[src/rtl/cnt_seq_pkg.sv]
// cnt_seq_pkg: state type and width helpers shared by the sequential popcount.
// Also provides the `High/`Low polarity macros used for the ACT parameter.
`ifndef High
`define High 1'b1
`endif
`ifndef Low
`define Low 1'b0
`endif

package cnt_seq_pkg;

  typedef enum logic [1:0] {
    IDLE = 2'd0,
    RUN  = 2'd1,
    DONE = 2'd2
  } cnt_seq_state_t;

  function automatic int cnt_out_w(input int width);
    return $clog2(width) + 1;
  endfunction

  function automatic int cnt_cw(input int chunk);
    return $clog2(chunk) + 1;
  endfunction

endpackage

[src/rtl/cnt_bits.sv]
// cnt_bits: combinational count of the bits of i_data equal to ACT.
// Output is $clog2(IN)+1 bits so an all-active word fits.
`ifndef High
`define High 1'b1
`endif

module cnt_bits
  import cnt_seq_pkg::*;
#(
  parameter int   IN  = 64,
  parameter logic ACT = `High
) (
  input  logic [IN-1:0]         i_data,
  output logic [cnt_cw(IN)-1:0] o_cnt
);

  localparam int CW = cnt_cw(IN);

  always_comb begin
    o_cnt = '0;
    for (int i = 0; i < IN; i++) begin
      o_cnt = o_cnt + CW'(i_data[i] == ACT);
    end
  end

endmodule

[src/rtl/cnt_bits_seq.sv]
// cnt_bits_seq: popcount of a WIDTH-bit word, CHUNK bits per cycle.
// Optional CNT_BITS_SEQ_EARLY_EXIT_EN ends RUN once no active bits remain.
`ifndef High
`define High 1'b1
`endif

module cnt_bits_seq
  import cnt_seq_pkg::*;
#(
  parameter int   WIDTH = 512,
  parameter int   CHUNK = 64,
  parameter logic ACT   = `High
) (
  input  logic                        clk,
  input  logic                        reset,
  input  logic                        in_valid,
  output logic                        in_ready,
  input  logic [WIDTH-1:0]            in_data,
  output logic                        out_valid,
  input  logic                        out_ready,
  output logic [cnt_out_w(WIDTH)-1:0] out_cnt,
  output logic                        busy
);

  localparam int NCHUNK = WIDTH / CHUNK;
  localparam int OUT    = cnt_out_w(WIDTH);
  localparam int CW     = cnt_cw(CHUNK);
  localparam int IW     = (NCHUNK > 1) ? $clog2(NCHUNK) : 1;

  generate
    if ((CHUNK < 2) || ((CHUNK & (CHUNK - 1)) != 0) ||
        ((WIDTH % CHUNK) != 0)) begin : g_bad_cfg
      $error("cnt_bits_seq: CHUNK must be pow2 >= 2 dividing WIDTH");
    end
  endgenerate

  cnt_seq_state_t r_state;
  cnt_seq_state_t w_next;

  logic [WIDTH-1:0] r_shreg;
  logic [WIDTH-1:0] w_shift;
  logic [OUT-1:0]   r_acc;
  logic [OUT-1:0]   r_cnt;
  logic [OUT-1:0]   w_sum;
  logic [IW-1:0]    r_idx;
  logic [CW-1:0]    w_part;
  logic             w_last;
  logic             w_accept;

  cnt_bits #(
    .IN  (CHUNK),
    .ACT (ACT)
  ) u_cnt (
    .i_data (r_shreg[CHUNK-1:0]),
    .o_cnt  (w_part)
  );

  assign w_sum    = r_acc + OUT'(w_part);
  assign w_accept = in_valid & in_ready;

  // Shift in the inactive value so spent chunks never count.
  assign w_shift = ACT ? (r_shreg >> CHUNK)
                       : ~((~r_shreg) >> CHUNK);

`ifdef CNT_BITS_SEQ_EARLY_EXIT_EN
  logic [WIDTH-1:0] w_act;
  assign w_act  = ACT ? r_shreg : ~r_shreg;
  assign w_last = (r_idx == IW'(NCHUNK - 1)) ||
                  ~|(w_act >> CHUNK);
`else
  assign w_last = (r_idx == IW'(NCHUNK - 1));
`endif

  always_ff @(posedge clk) begin
    if (reset) r_state <= IDLE;
    else       r_state <= w_next;
  end

  always_comb begin
    w_next = r_state;
    unique case (r_state)
      IDLE:    if (w_accept) w_next = RUN;
      RUN:     if (w_last) w_next = DONE;
      DONE:    if (out_ready) w_next = IDLE;
      default: w_next = IDLE;
    endcase
  end

  always_comb begin
    in_ready  = (r_state == IDLE) && !reset;
    out_valid = (r_state == DONE);
    busy      = (r_state != IDLE);
  end

  always_ff @(posedge clk) begin
    if (reset) begin
      r_shreg <= {WIDTH{~ACT}};
      r_acc   <= '0;
      r_idx   <= '0;
      r_cnt   <= '0;
    end else begin
      unique case (r_state)
        IDLE: begin
          if (w_accept) begin
            r_shreg <= in_data;
            r_acc   <= '0;
            r_idx   <= '0;
          end
        end
        RUN: begin
          r_shreg <= w_shift;
          r_acc   <= w_sum;
          r_idx   <= r_idx + 1'b1;
          if (w_last) r_cnt <= w_sum;
        end
        default: ;
      endcase
    end
  end

  assign out_cnt = r_cnt;

endmodule

[config.mk]
export PLATFORM = ihp-sg13g2
export DESIGN_NAME = cnt_bits_seq
export DESIGN_NICKNAME = d
export VERILOG_FILES = /design/src/rtl/cnt_seq_pkg.sv /design/src/rtl/cnt_bits.sv /design/src/rtl/cnt_bits_seq.sv
export SDC_FILE = /design/constraint.sdc
export NUM_CORES = 1
export LEC_CHECK = 0
export BUFFER_PORTS_ARGS = -buffer_cell sg13g2_buf_4
export CORE_ASPECT_RATIO = 1.4
export CORE_MARGIN = 25
export CORE_UTILIZATION = 50
export DETAILED_ROUTE_END_ITERATION = 6
export MAX_ROUTING_LAYER = Metal4
export PLACE_DENSITY = 0.73
export SETUP_SLACK_MARGIN = 0.1
export SYNTH_ARGS = -nofsm -noshare
export SYNTH_HDL_FRONTEND = slang
export SYNTH_SLANG_ARGS = --single-unit
[constraint.sdc]
create_clock -name clk -period 11.2 [get_ports clk]
set_input_delay 2.8 -clock clk [delete_from_list [all_inputs] [get_ports clk]]
set_output_delay 2.8 -clock clk [all_outputs]
set_load 0.005 [all_outputs]
==> results of run 1 <==
==> power by group through the flow <==
stage | Clock (uW) | Combinational, uW | Sequential [uW]
global route | 1960 | 1460 | 2810
finish | 1880 | 1320 | 2800
global placement | 0 | 1280 | 2820
floorplan | 0 | 1030 | 2790
CTS | 1890 | 1310 | 2800
detailed placement | 0 | 1300 | 2820
==> registers in the layout, indices dropped and copies added (netlist names) <==
register  flops
r_acc        10
out_cnt      10
r_shreg     512
r_state       2
r_idx         3
==> stage by stage <==
stage	worst slack, ns	cells	total power [uW]
2_1_floorplan	5.42	4581	3830
3_3_place_gp	5.21	5107	4100
3_5_place_dp	5.22	5107	4120
4_1_cts	5.22	5206	5990
5_1_grt	5.18	5206	6230
6_report	5.22	5206	6000
==> routing by layer <==
metal   up-vias  global-route usage  wire [microns]
Metal1    15600                   -               -
Metal2    12900               0.281           69400
Metal3      534               0.202           65500
Metal4        0             0.00135            4090
Metal5        -                   -               0
==> cells by family after synthesis <==
kind of cell | count (synthesis) | synth area share
compound gates | 1176 | 0.197
mux | 1 | 0.000323
buf+inv | 440 | 0.0620
simple gates | 1773 | 0.242
other cells | 1 | 0.000129
xor+xnor | 117 | 0.0302
flops | 537 | 0.468
==> worst paths after layout <==
path / to / depth (start not counted) / startpoint / slack (ns)
max reg2reg: out_cnt[8] / 23 / r_shreg[26] / 5.84
min: r_shreg[285] / 2 / r_shreg[285] / 0.30
min reg2reg: r_shreg[285] / 2 / r_shreg[285] / 0.30
max: in_ready / 3 / reset / 5.22
==> cells in the final DEF (no fill, tap or decap), drive strengths merged <==
cell / n
a21o: 27
nand4: 15
nor3: 25
nor4: 21
nor2b: 5
nand3: 31
nand2: 976
or3: 17
a221oi: 27
a21oi: 962
and4: 10
xnor2: 92
mux2: 1
and3: 12
inv: 29
nand3b: 5
o21ai: 72
nand2b: 17
tiehi: 537
xor2: 25
buf: 1036
nor2: 580
a22oi: 88
dfrbpq: 537
or2: 18
or4: 5
and2: 36
==> critical path, cell delays in order <==
cell and delay [ns]:
buf_4 0.06, nor2_1 0.16, buf_4 0.16
==> cell type report <==
| cell class | count | area share |
|---|---|---|
| Clock inverter | 1 | 0.0000757 |
| Timing Repair Buffer | 938 | 0.148 |
| Multi-Input combinational cell | 3067 | 0.368 |
| Sequential cell | 537 | 0.366 |
| Clock buffer | 98 | 0.0618 |
| Tie cell | 537 | 0.0542 |
| Inverter | 28 | 0.00212 |
==> Implementation_results.wiki, run 1 <==
{| class="wikitable"
! Metric !! Value
|-
| Number of vias in the routed layout || 29,100
|-
| Vias in the first global route || 30,000
|-
| Die outline height || 447 microns
|-
| Post-route cell area || 71,900 sq um
|-
| Fraction of final layout cells sized beyond drive strength 1 || 0.124
|-
| Drt first-iter violations || 1,621
|-
| Detailed-route wire length per cell || 26.7 microns
|-
| I/O pin count || 529
|-
| Total overflow reported by the global router || 0
|-
| Clock H-tree levels || 4
|-
| Number of max-slew violations in the final report || 0
|-
| Post-synthesis cell type count || 35
|-
| Footprint of the multi-input gates || 26,400 sq um
|-
| MaxCap Viol Count || 0
|-
| Yosys top cell by area || dfrbpq_1
|-
| Static leakage || 2.84 uW
|-
| Data required, critical path || 8.40 ns
|-
| Clock tree root buffer cell || buf_16
|-
| Number of tap cells inserted || 0
|-
| Total CTS buffers || 85
|-
| Buffers on Ports || 528
|-
| Count of antenna-violating nets left after detailed routing || 0
|-
| Average cell area after synthesis || 13.9 sq um
|-
| RSZ-0062 raised after global routing || no
|-
| Post-synthesis cell area || 56,200 sq um
|-
| Register share of total power || 0.466
|-
| Clock latency of the later-clocked register in the worst-skew pair || 0.34 ns
|-
| Hold violation total from the final report || 0
|-
| Cell Int Power || 4510 uW
|-
| Post-detail-place hpwl || 116,000 microns
|-
| Antenna violations before repair || 0
|-
| Post-route fraction of the period consumed by the critical path || 0.534
|-
| Placer's final routability congestion estimate || 0.745
|-
| Ranking of synthesized cells by area || dfrbpq_1 (47%), a21oi_1 (15%), nand2_1 (13%), nor2_1 (7.5%), buf_1 (4.3%)
|-
| Maximum number of buffers from clock root to sink || 3
|-
| Logic pwr share || 0.220
|-
| Maximum fanout along the worst path || 2
|-
| Seq/Total Area, Yosys || 0.468
|-
| Synth Warn # || 1
|-
| Number of sinks driven by the clock tree || 537
|-
| Setup CP Type || in -> out
|-
| Crit path time final || 5.98 ns
|-
| # diodes || 0
|-
| Post-cts gate resize count || 0
|-
| Hold_buf cts || 0
|-
| Most frequent cell after synthesis || nand2_1
|-
| TritonRoute pass-1 iters || 5
|-
| Most instantiated cells after synthesis || nand2_1 (974), a21oi_1 (956), nor2_1 (578)
|-
| Largest net degree at the start of global routing || 17
|-
| Worst vdd ir || 3.83 mV
|-
| Synthesized instance count || 4,045
|-
| Final setup violation count || 0
|-
| Setup_tns || 0 ns
|-
| Core area || 111,000 sq um
|-
| Classification of the worst-slack hold path || reg -> reg
|-
| Endpoint type of the worst setup path || output pin
|-
| Floorplan row count || 104
|-
| Switching power as a share of total power || 0.248
|-
| Filler Cell Count || 5,908
|-
| Run status || finished, violations left
|-
| Tightest Pin Transition || 0.542 ns
|-
| Most used flip-flop cell after synthesis || dfrbpq_1
|-
| Flip-flop and latch count after synthesis || 537
|-
| Final WL || 139,000 microns
|-
| CTS clock-pin slew for the worst setup and hold paths || 0.02 ns
|-
| Global-route wire length before repair || 209,000 microns
|-
| Area enclosed by the die boundary || 149,000 sq um
|-
| Clock tree from TritonCTS || done
|-
| Final setup skew || 0.0149 ns
|-
| Upper clock frequency limit || 0.167 GHz
|-
| PwrDens || 83.5 nW/um^2
|-
| Net switching power || 1490 uW
|-
| WHS || 0.302 ns
|-
| Fraction of the core area covered by cells at the end of the flow || 0.647
|-
| Reg area || 26,300 sq um
|-
| Yosys top cell area share || 0.468
|-
| Initial Util || 0.506
|-
| Total placed instance area || 67,400 sq um
|-
| Startpoint Class || primary input
|-
| Tightest slew margin relative to the limit || 0.784
|-
| Synth-to-layout area growth || 27.8%
|-
| Post-route DRC || 0
|-
| Violated checks || fanout limit
|-
| Share of power burned in the clock network || 0.313
|-
| Arrival time at the worst endpoint || 3.18 ns
|-
| Via-per-instance ratio || 5.58
|-
| Max-fanout violation count || 1
|-
| Combined global-route utilization of all metal layers || 0.165
|-
| Die span in x || 333 microns
|-
| Final net count || 5,710
|-
| Post CTS Setup Buffer Count || 0
|}
No activity file was read; power rests on OpenSTA's default activity.
==> run 2, diff against run 1 <==
- PLACE_DENSITY: 0.73 -> 0.76
- clock period: 11.2 -> 5 ns (I/O delays scaled with it)
==> run 2 against run 1 <==
The flow still finishes with violations (fanout limit); final area grew 0.31%; count of clock-buffer cells in the layout did not move; non-clock buffer count up 23; first-iteration DRC count up 17%; via count grew 1.4%; worst setup slack got worse by 4.8 ns; combinational power is 130% higher; critical path type is now reg -> reg; largest power group unchanged; highest routed layer unchanged.
==> Implementation_results.wiki, run 2 (synthesized netlist as in run 1, its figures left out) <==
{| class="wikitable"
! Metric !! Value
|-
| Total CTS buffers || 85
|-
| Clock latency of the later-clocked register in the worst-skew pair || 0.33 ns
|-
| Via-per-instance ratio || 5.63
|-
| Setup slack after layout || 0.449 ns
|-
| Register name with the most flops || r_shreg
|-
| Number of sinks driven by the clock tree || 537
|-
| Clock H-tree levels || 4
|-
| CP max stage cell || nor4_1
|-
| Most frequent CP cell || xnor2_1
|-
| Dpl cells || 5,115
|-
| Length of routed wiring on Metal2 || 71,200 microns
|-
| Placer's final routability congestion estimate || 0.772
|-
| Hold_buf cts || 0
|-
| CTS clock-pin slew for the worst setup and hold paths || 0.02 ns
|-
| Post-detail-place hpwl || 118,000 microns
|-
| Classification of the worst-slack hold path || reg -> reg
|-
| RSZ-0062 raised after global routing || no
|-
| Run status || finished, violations left
|-
| Share of power burned in the clock network || 0.314
|-
| Final setup skew || 0.00928 ns
|-
| Number of vias in the routed layout || 29,500
|-
| Post-cts gate resize count || 0
|-
| Detailed-route wire length per cell || 27.2 microns
|-
| Drt first-iter violations || 1,900
|-
| Largest net degree at the start of global routing || 17
|-
| Die outline height || 447 microns
|-
| Net switching power || 3300 uW
|-
| Maximum fanout along the worst path || 8
|-
| Clock tree from TritonCTS || done
|-
| Cell Int Power || 10,200 uW
|-
| Area enclosed by the die boundary || 149,000 sq um
|-
| Tightest slew margin relative to the limit || 0.767
|-
| Worst path buffer plus inverter count || 7
|-
| I/O pin count || 529
|-
| Maximum number of buffers from clock root to sink || 3
|-
| Antenna violations before repair || 0
|-
| Combined global-route utilization of all metal layers || 0.167
|-
| Die span in x || 333 microns
|-
| Upper clock frequency limit || 0.220 GHz
|-
| Post-placement setup slack || 0.217 ns
|-
| TritonRoute pass-1 iters || 5
|-
| Hold Path Origin || out_cnt[8]
|-
| Max layer used || Metal4
|-
| Number of tap cells inserted || 0
|-
| PwrDens || 187 nW/um^2
|-
| Initial Util || 0.506
|-
| Core area || 111,000 sq um
|-
| Crit path time final || 4.55 ns
|-
| Violated checks || fanout limit
|-
| Endpoint type of the worst setup path || register
|-
| Logic pwr share || 0.221
|-
| Reg-to-reg critical path startpoint || r_shreg[26]
|-
| Max-fanout violation count || 1
|-
| Register share of total power || 0.466
|-
| Delay of the slowest cell on the worst path || 0.27 ns
|-
| Count of antenna-violating nets left after detailed routing || 0
|-
| Hold violation total from the final report || 0
|-
| Launching element of the worst setup path || r_shreg[26]
|-
| Fraction of final layout cells sized beyond drive strength 1 || 0.125
|-
| Buffers on Ports || 528
|-
| Setup_tns || 0 ns
|-
| Post CTS Setup Buffer Count || 0
|-
| Amount of wire on Metal4 after detailed routing || 5170 microns
|-
| Arrival time at the worst endpoint || 4.76 ns
|-
| Cell type group with the largest total delay on the critical path || simple AND/OR/NAND/NOR gates
|-
| Non-filler instance count after layout || 5,229
|-
| Total overflow reported by the global router || 0
|-
| Synth-to-layout area growth || 28.2%
|-
| Data required, critical path || 5.20 ns
|-
| Global-route wire length before repair || 211,000 microns
|-
| Switching power as a share of total power || 0.245
|-
| Tightest Pin Transition || 0.585 ns
|-
| Number of max-slew violations in the final report || 0
|-
| Max reg flops || 512
|-
| Worst vdd ir || 7.93 mV
|-
| Routed length on Metal3 || 65,700 microns
|-
| Final net count || 5,733
|-
| Post-route fraction of the period consumed by the critical path || 0.910
|-
| Setup CP Type || reg -> reg
|-
| Filler Cell Count || 5,809
|-
| MaxCap Viol Count || 0
|-
| Static leakage || 2.85 uW
|-
| Floorplan row count || 104
|-
| Vias in the first global route || 29,700
|-
| Highest-count cells in the layout ignoring fill and taps || nand2_1 (974), a21oi_1 (956), nor2_1 (578), dfrbpq_1 (537), tiehi (537)
|-
| Startpoint Class || register
|-
| Final setup violation count || 0
|-
| Clock tree root buffer cell || buf_16
|-
| Commonest non-fill, non-tap cell in the layout || nand2_1
|-
| # diodes || 0
|-
| Final WL || 142,000 microns
|-
| Post-route DRC || 0
|}
run 2: cell count changes in the layout (fill, tap and decap cells not counted):
cell,delta
buf_1,+14
buf_2,+5
buf_4,+2
buf_8,+2
run 2: power groups by stage:
stage | clock network, uW | logic [uW] | registers [uW]
after floorplan | 0 | 2320 | 6250
after global placement | 0 | 2750 | 6310
after detailed placement | 0 | 2820 | 6310
after CTS | 4240 | 2850 | 6270
after global routing | 4400 | 3270 | 6290
final | 4220 | 2970 | 6270
run 2: worst paths after layout:
check	endpoint	slack, ns	cells past startpoint
hold reg to reg	out_cnt[8]	0.30	2
hold / removal	out_cnt[8]	0.30	2
setup / recovery	out_cnt[9]	0.45	30
setup reg to reg	out_cnt[9]	0.45	30
run 2: final cells by class:
cell class / count / area (sq um) / share of cell area
inverters: 28 / 152 / 0.00211
tie cells: 537 / 3900 / 0.0541
multi-input cells: 3067 / 26400 / 0.367
clock inverters: 1 / 5.44 / 0.0000755
repair buffers: 961 / 10900 / 0.151
flip-flops and latches: 537 / 26300 / 0.365
clock buffers: 98 / 4450 / 0.0617
run 2: worst min-delay path, delay by kind of cell (launching register included):
family | cells | cell delay [ns]
AOI/OAI and AO/OA | 1 | 0.05
and+or+nand+nor | 1 | 0.04
DFF | 1 | 0.18
run 2: layer usage:
layer,track usage,up-vias
Metal5,-,-
Metal4,0.00284,0
Metal3,0.201,681
Metal2,0.290,13100
Metal1,-,15700
run 2: metrics by stage:
step,util,instance area (sq um),hold WS [ns],total power (uW)
floorplan,-,60100,0.281,8570
global placement,0.607,67500,0.292,9060
detailed placement,0.607,67500,0.296,9130
CTS,0.647,72000,0.303,13400
global route,0.649,72100,0.313,13900
finish,0.649,72100,0.302,13500
==> run 3, diff against run 2 <==
- MAX_ROUTING_LAYER: Metal4 -> unset
==> run 3 against run 2 <==
The flow still finishes with violations (fanout limit); combinational power about the same; non-clock buffer count shrank 1; register-to-register slack is essentially flat; critical path type unchanged; core utilization is essentially flat; total power about the same; first-iteration DRC count down 5.9%; clock skew grew 0.0013 ns; count of clock-buffer cells in the layout unchanged; die area did not move; final cell count barely moved; via count grew 0.33%.
==> Implementation_results.wiki, run 3 (synthesized netlist as in run 1, its figures left out) <==
{| class="wikitable"
! Metric !! Value
|-
| Run status || finished, violations left
|-
| Violated checks || fanout limit
|-
| Setup CP Type || reg -> reg
|-
| Net switching power || 3290 uW
|-
| Clock tree from TritonCTS || done
|-
| Tightest Pin Transition || 0.586 ns
|-
| I/O pin count || 529
|-
| Share of power burned in the clock network || 0.314
|-
| Post-route DRC || 0
|-
| TritonRoute pass-1 iters || 5
|-
| Non-filler instance count after layout || 5,228
|-
| Crit path time final || 4.56 ns
|-
| Post-route fraction of the period consumed by the critical path || 0.912
|-
| Delay of the slowest cell on the worst path || 0.27 ns
|-
| Highest-count cells in the layout ignoring fill and taps || nand2_1 (974), a21oi_1 (956), nor2_1 (578), dfrbpq_1 (537), tiehi (537)
|-
| Count of antenna-violating nets left after detailed routing || 0
|-
| Max-fanout violation count || 1
|-
| Final setup violation count || 0
|-
| Initial Util || 0.506
|-
| Fraction of final layout cells sized beyond drive strength 1 || 0.125
|-
| Reg-to-reg critical path startpoint || r_shreg[26]
|-
| Clock H-tree levels || 4
|-
| Commonest non-fill, non-tap cell in the layout || nand2_1
|-
| Clock tree root buffer cell || buf_16
|-
| Final net count || 5,732
|-
| Maximum number of buffers from clock root to sink || 3
|-
| Dpl cells || 5,115
|-
| Number of sinks driven by the clock tree || 537
|-
| PwrDens || 187 nW/um^2
|-
| Placer's final routability congestion estimate || 0.613
|-
| Classification of the worst-slack hold path || reg -> reg
|-
| Drt first-iter violations || 1,788
|-
| Global-route wire length before repair || 210,000 microns
|-
| CTS clock-pin slew for the worst setup and hold paths || 0.03 ns
|-
| Number of vias in the routed layout || 29,600
|-
| Buffers on Ports || 528
|-
| Detailed-route wire length per cell || 27.2 microns
|-
| Hold violation total from the final report || 0
|-
| Maximum fanout along the worst path || 8
|-
| Synth-to-layout area growth || 28.2%
|-
| Combined global-route utilization of all metal layers || 0.121
|-
| Floorplan row count || 104
|-
| WHS || 0.301 ns
|-
| Startpoint Class || register
|-
| Filler Cell Count || 5,810
|-
| Tightest slew margin relative to the limit || 0.766
|-
| Setup_tns || 0 ns
|-
| Upper clock frequency limit || 0.219 GHz
|-
| Core area || 111,000 sq um
|-
| Die span in x || 333 microns
|-
| Endpoint type of the worst setup path || register
|-
| Reg2Reg Setup Slack || 0.44 ns
|-
| Register share of total power || 0.466
|-
| Hold Path Origin || r_shreg[148]
|-
| Most frequent CP cell || xnor2_1
|-
| RSZ-0062 raised after global routing || no
|-
| Via-per-instance ratio || 5.65
|-
| Area enclosed by the die boundary || 149,000 sq um
|-
| Die outline height || 447 microns
|-
| MaxCap Viol Count || 0
|-
| Vias in the first global route || 29,500
|-
| Worst vdd ir || 7.94 mV
|-
| Arrival time at the worst endpoint || 4.77 ns
|-
| Antenna violations before repair || 0
|-
| Register name with the most flops || r_shreg
|-
| Final WL || 142,000 microns
|-
| # diodes || 0
|-
| Data required, critical path || 5.21 ns
|-
| Worst hold endpoint || r_shreg[148]
|-
| Setup slack after layout || 0.439 ns
|-
| Max reg flops || 512
|-
| Hold_buf cts || 0
|-
| Cell Int Power || 10,200 uW
|-
| Clock latency of the later-clocked register in the worst-skew pair || 0.33 ns
|-
| CP max stage cell || nor4_1
|-
| Worst flop-to-flop path endpoint || out_cnt[8]
|-
| Total CTS buffers || 85
|-
| Final setup skew || 0.0106 ns
|-
| Post-placement setup slack || 0.217 ns
|-
| Largest net degree at the start of global routing || 17
|-
| Post-detail-place hpwl || 118,000 microns
|-
| Hold Path Stages || 2
|-
| Total overflow reported by the global router || 0
|-
| Logic pwr share || 0.220
|-
| Number of tap cells inserted || 0
|-
| FF-to-FF path depth || 30
|-
| Static leakage || 2.85 uW
|-
| Number of max-slew violations in the final report || 0
|-
| Launching element of the worst setup path || r_shreg[26]
|-
| Switching power as a share of total power || 0.245
|}
[run 3: area by class of cell]
cell class,instances,area [sq um],share of cell area
multi-input combinational,3067,26400,0.367
timing repair buffer,960,10900,0.151
inverter,28,152,0.00211
clock inverter,1,5.44,0.0000755
sequential,537,26300,0.365
tie,537,3900,0.0541
clock buffer,98,4450,0.0617
[run 3: metrics by stage]
step,utilization,cell area [sq um],total power (uW)
floorplan,-,60100,8570
global placement,0.607,67500,9060
detailed placement,0.607,67500,9130
CTS,0.647,72000,13400
global route,0.649,72100,13900
finish,0.649,72100,13500
[run 3: power groups by stage]
stage | Sequential (uW) | Clock, uW | Combinational (uW)
detailed placement | 6310 | 0 | 2820
floorplan | 6250 | 0 | 2320
global placement | 6310 | 0 | 2750
global route | 6290 | 4390 | 3260
finish | 6270 | 4220 | 2970
CTS | 6270 | 4240 | 2850
[run 3: how the worst max path moves through the flow]
stage | slack, ns | endpoint
detailed placement | 0.22 | out_cnt[9]
CTS | 0.17 | out_cnt[9]
finish | 0.44 | out_cnt[8]
global placement | 0.36 | out_cnt[8]
floorplan | 1.20 | out_cnt[6]
global route | 0.1 | out_cnt[9]
[run 3: worst max-delay path, delay by kind of cell (launching register included)]
| kind | cells | cell delay, ns |
|---|---|---|
| simple gates | 11 | 1.55 |
| compound gates | 6 | 0.80 |
| xor+xnor | 6 | 0.96 |
| buf+inv | 7 | 0.87 |
| flops | 1 | 0.24 |
[run 3: repair_timing]
action                     in CTS  in global routing
setup endpoints to repair       0                 10
setup buffers                   0                 14
hold endpoints to repair        0                  0
resized for setup               0                  0
[run 3: layer usage]
metal / vias up / global-route usage / routed length (microns)
Metal1: 15700 / - / -
Metal2: 13100 / 0.290 / 70900
Metal3: 731 / 0.201 / 65600
Metal4: 4 / 0.00265 / 5530
Metal5: - / 0 / 65
